[src/rtl/led_pkg.sv]
// led_pkg: shared mode/direction types and constants for the LED pattern controller
package led_pkg;
    localparam int RATE_W = 2;
    typedef enum logic [1:0] {MODE_ROTL, MODE_ROTR, MODE_PING, MODE_BLINK} mode_t;
    typedef enum logic {DIR_LEFT, DIR_RIGHT} dir_t;
    localparam logic COLOR_GREEN = 1'b0;
    localparam logic COLOR_BLUE  = 1'b1;
endpackage

[src/rtl/led_rate_prescaler.sv]
// led_rate_prescaler: counts clocks and pulses tick once per selected period
module led_rate_prescaler
    import led_pkg::*;
#(
    parameter int CNT_WIDTH = 32,
    parameter int R0 = 3,
    parameter int R1 = 10,
    parameter int R2 = 100,
    parameter int R3 = 5000
) (
    input  logic              clock,
    input  logic              i_reset,
    input  logic [RATE_W-1:0] rate,
    input  logic              en,
    input  logic              clear,
    output logic              tick
);
    logic [CNT_WIDTH-1:0] cnt;
    logic [CNT_WIDTH-1:0] last;

    // last count value of the selected period; >= compare lets a shorter period take effect at once
    always_comb last = (rate == RATE_W'(0)) ? CNT_WIDTH'(R0 - 1) :
                       (rate == RATE_W'(1)) ? CNT_WIDTH'(R1 - 1) :
                       (rate == RATE_W'(2)) ? CNT_WIDTH'(R2 - 1) : CNT_WIDTH'(R3 - 1);

    assign tick = en & (cnt >= last);

    // restart on clear or tick, otherwise count only while enabled
    always_ff @(posedge clock or negedge i_reset) begin
        if (!i_reset)
            cnt <= '0;
        else if (clear || tick)
            cnt <= '0;
        else if (en)
            cnt <= cnt + CNT_WIDTH'(1);
    end
endmodule

[src/rtl/led_pattern_ctrl.sv]
// led_pattern_ctrl: rate-ticked LED pattern generator with colour bank routing; LED_PWM_DIM_EN adds i_duty bank dimming
module led_pattern_ctrl
    import led_pkg::*;
#(
    parameter int N_LEDS    = 4,
    parameter int CNT_WIDTH = 32,
    parameter int R0        = 3,
    parameter int R1        = 10,
    parameter int R2        = 100,
    parameter int R3        = 5000
) (
    input  logic              clock,
    input  logic              i_reset,
`ifdef LED_PWM_DIM_EN
    input  logic [3:0]        i_duty,
`endif
    input  logic [RATE_W-1:0] i_rate,
    input  logic [1:0]        i_mode,
    input  logic              i_en,
    input  logic              i_color,
    output logic [N_LEDS-1:0] o_led,
    output logic [N_LEDS-1:0] o_led_b,
    output logic [N_LEDS-1:0] o_led_g,
    output logic              o_tick
);
    logic [N_LEDS-1:0] pat, pat_nxt, init, adv, ping_pat;
    dir_t              dir, dir_nxt;
    mode_t             mode, mode_q;
    logic              change, tick, turn, go_left, on;

    assign mode   = mode_t'(i_mode);
    assign change = mode != mode_q;
    assign o_tick = tick;

    led_rate_prescaler #(
        .CNT_WIDTH(CNT_WIDTH), .R0(R0), .R1(R1), .R2(R2), .R3(R3)
    ) u_presc (
        .clock  (clock),
        .i_reset(i_reset),
        .rate   (i_rate),
        .en     (i_en),
        .clear  (change),
        .tick   (tick)
    );

    // next pattern: mode reload wins over a tick; ping-pong reverses on the tick that reaches an end
    always_comb begin
        init     = (mode == MODE_BLINK) ? {N_LEDS{1'b1}} : N_LEDS'(1);
        turn     = (dir == DIR_LEFT) ? pat[N_LEDS-1] : pat[0];
        go_left  = (dir == DIR_LEFT) ^ turn;
        ping_pat = (N_LEDS == 1) ? pat : go_left ? pat << 1 : pat >> 1;
        adv      = (mode_q == MODE_ROTL) ? (pat << 1) | (pat >> (N_LEDS - 1)) :
                   (mode_q == MODE_ROTR) ? (pat >> 1) | (pat << (N_LEDS - 1)) :
                   (mode_q == MODE_PING) ? ping_pat : ~pat;
        pat_nxt  = change ? init : tick ? adv : pat;
        dir_nxt  = change ? DIR_LEFT :
                   (tick && mode_q == MODE_PING) ? (go_left ? DIR_LEFT : DIR_RIGHT) : dir;
    end

    // pattern, direction and registered mode
    always_ff @(posedge clock or negedge i_reset) begin
        if (!i_reset) begin
            pat    <= N_LEDS'(1);
            dir    <= DIR_LEFT;
            mode_q <= MODE_ROTL;
        end else begin
            pat    <= pat_nxt;
            dir    <= dir_nxt;
            mode_q <= mode;
        end
    end

`ifdef LED_PWM_DIM_EN
    logic [3:0] p;

    // free-running dimming phase; banks are lit while p < i_duty
    always_ff @(posedge clock or negedge i_reset) begin
        if (!i_reset)
            p <= 4'd0;
        else
            p <= p + 4'd1;
    end

    assign on = p < i_duty;
`else
    assign on = 1'b1;
`endif

    assign o_led   = pat;
    assign o_led_b = (on && i_color == COLOR_BLUE)  ? pat : '0;
    assign o_led_g = (on && i_color == COLOR_GREEN) ? pat : '0;
endmodule

[config.mk]
export PLATFORM = ihp-sg13g2
export DESIGN_NAME = led_pattern_ctrl
export DESIGN_NICKNAME = d
export VERILOG_FILES = /design/src/rtl/led_pkg.sv /design/src/rtl/led_rate_prescaler.sv /design/src/rtl/led_pattern_ctrl.sv
export SDC_FILE = /design/constraint.sdc
export NUM_CORES = 1
export LEC_CHECK = 0
export ABC_AREA = 0
export BUFFER_PORTS_ARGS = -buffer_cell sg13g2_buf_2
export CORE_MARGIN = 20
export CORE_UTILIZATION = 63
export DETAILED_ROUTE_END_ITERATION = 16
export GPL_ROUTABILITY_DRIVEN = 0
export PLACE_DENSITY = 0.86
export REMOVE_ABC_BUFFERS = 1
export SETUP_SLACK_MARGIN = 0.15
export SYNTH_ARGS = -nofsm -noshare
export SYNTH_HDL_FRONTEND = slang
export SYNTH_SLANG_ARGS = --single-unit
[constraint.sdc]
create_clock -name clock -period 2.6 [get_ports clock]
set_clock_uncertainty 0.1 [all_clocks]
set_input_delay 0.26 -clock clock [delete_from_list [all_inputs] [get_ports clock]]
set_output_delay 0.26 -clock clock [all_outputs]
set_load 0.02 [all_outputs]
* Yosys cells after proc, flatten, opt, wreduce, memory -nomap -nowiden
Index checks and enable logic that the tools add are counted.
Storage, ports and cells: register bits 39, output and inout bits 13, memory bits (read-only) 0, latch bits 0, input port bits 8, word-level logic and storage cells 43, memories 0, RAM bits 0
Cells by class: reduce and logical (&&, ||, !) cells 7, multiplexer cells 18, div/mod/pow operators 0, equality and inequality tests 6, multipliers 0, shift operators 0, add/subtract/negate cells 1, $lt $le $gt $ge 1, bitwise gates (word level) 6
Operators with widths (number):
- $mux 32 | 4
- $mux 4 | 9
- $add 32x1->32 const B | 1
- $ge 32x32->1 | 1
- $mux 13 | 1
- $eq 2x2->1 const B | 3
- $reduce_bool 2->1 | 3
- $eq 2x1->1 const B | 2
- $logic_not 2->1 | 2
- $mux 1 | 4
- $not 4->4 | 1
- $or 3x4->4 | 1
- $or 4x1->4 | 1
- $ne 2x2->1 | 1
- $and 1x1->1 | 1
- $logic_and 1x1->1 | 1
- $logic_or 1x1->1 | 1
- $not 1->1 | 1
- $xor 1x1->1 | 1

* Longest topological paths before layout
word-level depth 9, depth in mapped cells 8, mapped depth without buffers 6

* Hierarchy
From an unflattened synthesis, not the netlist that was laid out.
Second synthesis, totals: cell total of the unflattened synthesis 278, area total of the unflattened synthesis 4423.2 µm²
By module, submodules not included:
- led_rate_prescaler | cells an instance 194, instances 1, area each 3309.3 µm², seq. area each 1567.6 µm²
- led_pattern_ctrl | cells an instance 84, instances 1, area each 1113.9 µm², seq. area each 342.9 µm²

* Worst setup path before layout
Ideal clock, no wire load.
kind input-to-reg, from input i_rate[0], to register u_presc.cnt[15], arrival 1.060 ns, stages on the path 8, buffers on the path 2, data required time 2.378 ns, path slack 1.318 ns, library setup time 0.122 ns, path through nor2b_1 > o21ai_1 > a221oi_1 > o21ai_1 > a21o_1 > buf_8 > buf_8 > nor2_1
Between the ends: word-level cells in the longest chain between the ends 8, elaborated cells between the ends (all ways) 11, those cells by class 1 x order compare; 2 x eq/ne; 4 x mux; 1 x bitwise; 3 x reduce/logical
RTL lines:
- start, declared | RTL line led_pattern_ctrl.sv:17 | input logic [RATE_W-1:0] i_rate,
- $eq 2x2->1 | RTL line led_rate_prescaler.sv:24 | (rate == RATE_W'(2)) ? CNT_WIDTH'(R2 - 1) : CNT_WIDTH'(R3 - 1);
- $mux 13 | RTL line led_rate_prescaler.sv:24
- $mux 32 | RTL line led_rate_prescaler.sv:23 | (rate == RATE_W'(1)) ? CNT_WIDTH'(R1 - 1) :
- $mux 32 * | RTL line led_rate_prescaler.sv:22 | always_comb last = (rate == RATE_W'(0)) ? CNT_WIDTH'(R0 - 1) :
- $ge 32x32->1 * | RTL line led_rate_prescaler.sv:26 | assign tick = en & (cnt >= last);
- $and 1x1->1 * | RTL line led_rate_prescaler.sv:26
- $logic_or 1x1->1 * | RTL line led_rate_prescaler.sv:32 | else if (clear || tick)
- $mux 32 / $reduce_bool 2->1 (equally long branches)
- end signal, assigned | RTL line led_rate_prescaler.sv:35 | cnt <= cnt + CNT_WIDTH'(1);
- end, declared | RTL line led_rate_prescaler.sv:18 | logic [CNT_WIDTH-1:0] cnt;
Every way passes the cells marked *; elsewhere a longest branch is shown, timed or not. A chain may end at the register's enable or synchronous reset.

* Worst setup path in the final report
from register u_presc.cnt[9], to output o_tick
Between the ends: word-level cells in the longest chain between the ends 2
RTL lines:
- $ge 32x32->1 | RTL line led_rate_prescaler.sv:26
- $and 1x1->1 | RTL line led_rate_prescaler.sv:26
- end, declared | RTL line led_pattern_ctrl.sv:24 | output logic o_tick
No other way between the ends.

==> results.ini <==
[grt]
first_global_vias = 1768
grt_max_degree = 9
grt_overflow = 0
track_usage_pct = 6.71
antenna_found_initial = 0
grt_pass1_wl_mm = 10.7

[sta]
final-setup-viol-count = 0
hold_viol_final = 0
finalSetupTns_ns = 0
whs_ns = 0.0396
drv_slew = 0
rsz0062_at_grt = no
max_freq_ghz = 0.561
max_slew.worst_pin.slew_ns = 0.299
slew_headroom_pct = 88.1
fanout_violations = 0
finalCritPeriodShare_pct = 68.5
finalCriticalPeriod_ns = 1.78

[setup_path]
critPathLaunchType = flip-flop
arrival_ns = 1.42
cp_max_fo = 7
r2r_cells = 7
path_class = reg -> out
worstSetupEndpointType = output pin
crit_required_ns = 2.24

[cts]
clock_path_buffers = 2
cts-root-buf = buf_4
h-tree-depth = 3
cts_tree = built
clk_latency_ns = 0.22
cts.repair.resized = 0
cts_buffers = 9
clk_pin_slew_worst_paths_ns = 0.04
postCtsSetupRepairBufs = 0
cts_sinks = 39
ctsHoldBuffers = 0

[route]
num_vias = 1832
drcViolationCount = 0
metal4_length_um = 275
drt_iter0_markers = 86
routed_wl_mm = 6.28
drt-metal2-wl_mm = 3.22
first_pass_iters = 4
routed-wl-metal3_mm = 2.78
routedWlPerCell_um = 22.3
drtAntennaViolNets = 0
vias_per_cell = 6.52

[run_status]
status = completed

[synthesis]
synth_ff_type = dfrbpq_1
synth_area_mm2 = 0.00389
yosys.cell_types.count = 28
seq_area_frac_synth_pct = 49.1
syn_area_per_cell_um2 = 15.9
syn_inst = 245
synth_warnings = 1
ys_seq_elements = 39

[power]
vdd_drop_max_mv = 2.45
power_density_mw_per_mm2 = 279
p_leak_nw = 123

[hold_path]
worstHoldPathType = in -> reg
whs_path_depth = 1

[floorplanning]
dieHeight_um = 119
taps = 0
core_mm2 = 0.00591
io_pins = 21
die_x_um = 119
dieArea_mm2 = 0.0141
initial_utilization_pct = 65.8
row_count = 20

[final_layout]
area_delta_synth_final_pct = 7.98
layout_common_cells = dfrbpq_1, nor2_1, and2_1, a21oi_1, buf_2
antenna_cells = 0
layout-drive-gt1-share_pct = 14.6
stdcell_count = 281
final_common_cell = dfrbpq_1
final_nets = 290

[placed_design]
dp_hpwl_mm = 4.91
port_buffers = 20
dp.cells = 271

[run]
cap_violations = 0

critical path: stages (launching register included):
cell      delay, ns
dfrbpq_1       0.24
nand3_1        0.23
nor2_1         0.10
a21oi_1        0.08
o21ai_1        0.26
and2_1         0.18
buf_2          0.11
registers in the layout, summed over array words and instances (netlist names):
name and count:
u_presc.cnt 32, o_led 4, mode_q 2, dir 1
area by class of cell:
| cell class | instances | area [um^2] |
|---|---|---|
| clock inverter | 1 | 5.44 |
| inverter | 14 | 76.2 |
| multi-input combinational | 183 | 1790 |
| sequential | 39 | 1910 |
| clock buffer | 9 | 131 |
| fill | 299 | 1710 |
| timing repair buffer | 35 | 290 |
cells by family (layout without fill, tap and decap cells):
kind of cell	Yosys count	in the layout	share of synthesized area (%)
AOI/OAI and AO/OA	44	44	11.3
xor gates and xnor gates	11	11	4.10
buffers and inverters	23	59	4.94
DFF	39	39	49.1
muxes	1	1	0.466
and+or+nand+nor	127	127	30.1
final timing paths:
| kind | slack, ns | start | to |
|---|---|---|---|
| worst max-delay path | 0.82 | u_presc.cnt[9] | o_tick |
| worst min-delay path | 0.04 | i_mode[0] | mode_q[0] |
| worst max register to register | 0.89 | u_presc.cnt[9] | u_presc.cnt[19] |
| worst min register to register | 0.19 | u_presc.cnt[24] | u_presc.cnt[24] |
| max in group asynchronous | 1.70 | i_reset | mode_q[1] |
| min in group asynchronous | 0.17 | i_reset | u_presc.cnt[16] |
cell usage after synthesis, drive strengths merged, types with 7 or more instances:
master | instances | area (um^2)
dfrbpq | 39 | 1910
nor2 | 37 | 305
a21oi | 20 | 181
and2 | 20 | 181
nand2 | 17 | 123
inv | 14 | 76.2
o21ai | 14 | 127
nand3 | 12 | 109
xnor2 | 10 | 145
buf | 9 | 116
nor3 | 9 | 81.6
nor4 | 8 | 109
nand4 | 7 | 76.2
nor2b | 7 | 63.5
metal layers:
metal	GRT usage (%)	share of wire (%)	vias to the layer above
Metal3	9.97	44	68
Metal1	-	-	947
Metal2	17.9	51	817
Metal5	0	0	-
Metal4	0	4.4	0
through the flow:
step                utilization, %  setup WS [ns]  area (um^2)  total power, mW
CTS                           71.0          0.810         4200             1.18
floorplan                        -          0.962         3770            0.884
global route                  71.0          0.639         4200             1.21
finish                        71.0          0.819         4200             1.17
detailed placement            68.7          0.904         4060            0.925
global placement              68.7          0.931         4060            0.922
report_power, final:
part	internal, mW	switching, mW
registers	0.819	0.00810
clock network	0.128	0.128
logic	0.0314	0.0575
total	0.978	0.193
Note: power is estimated with default switching activity, not from simulation.
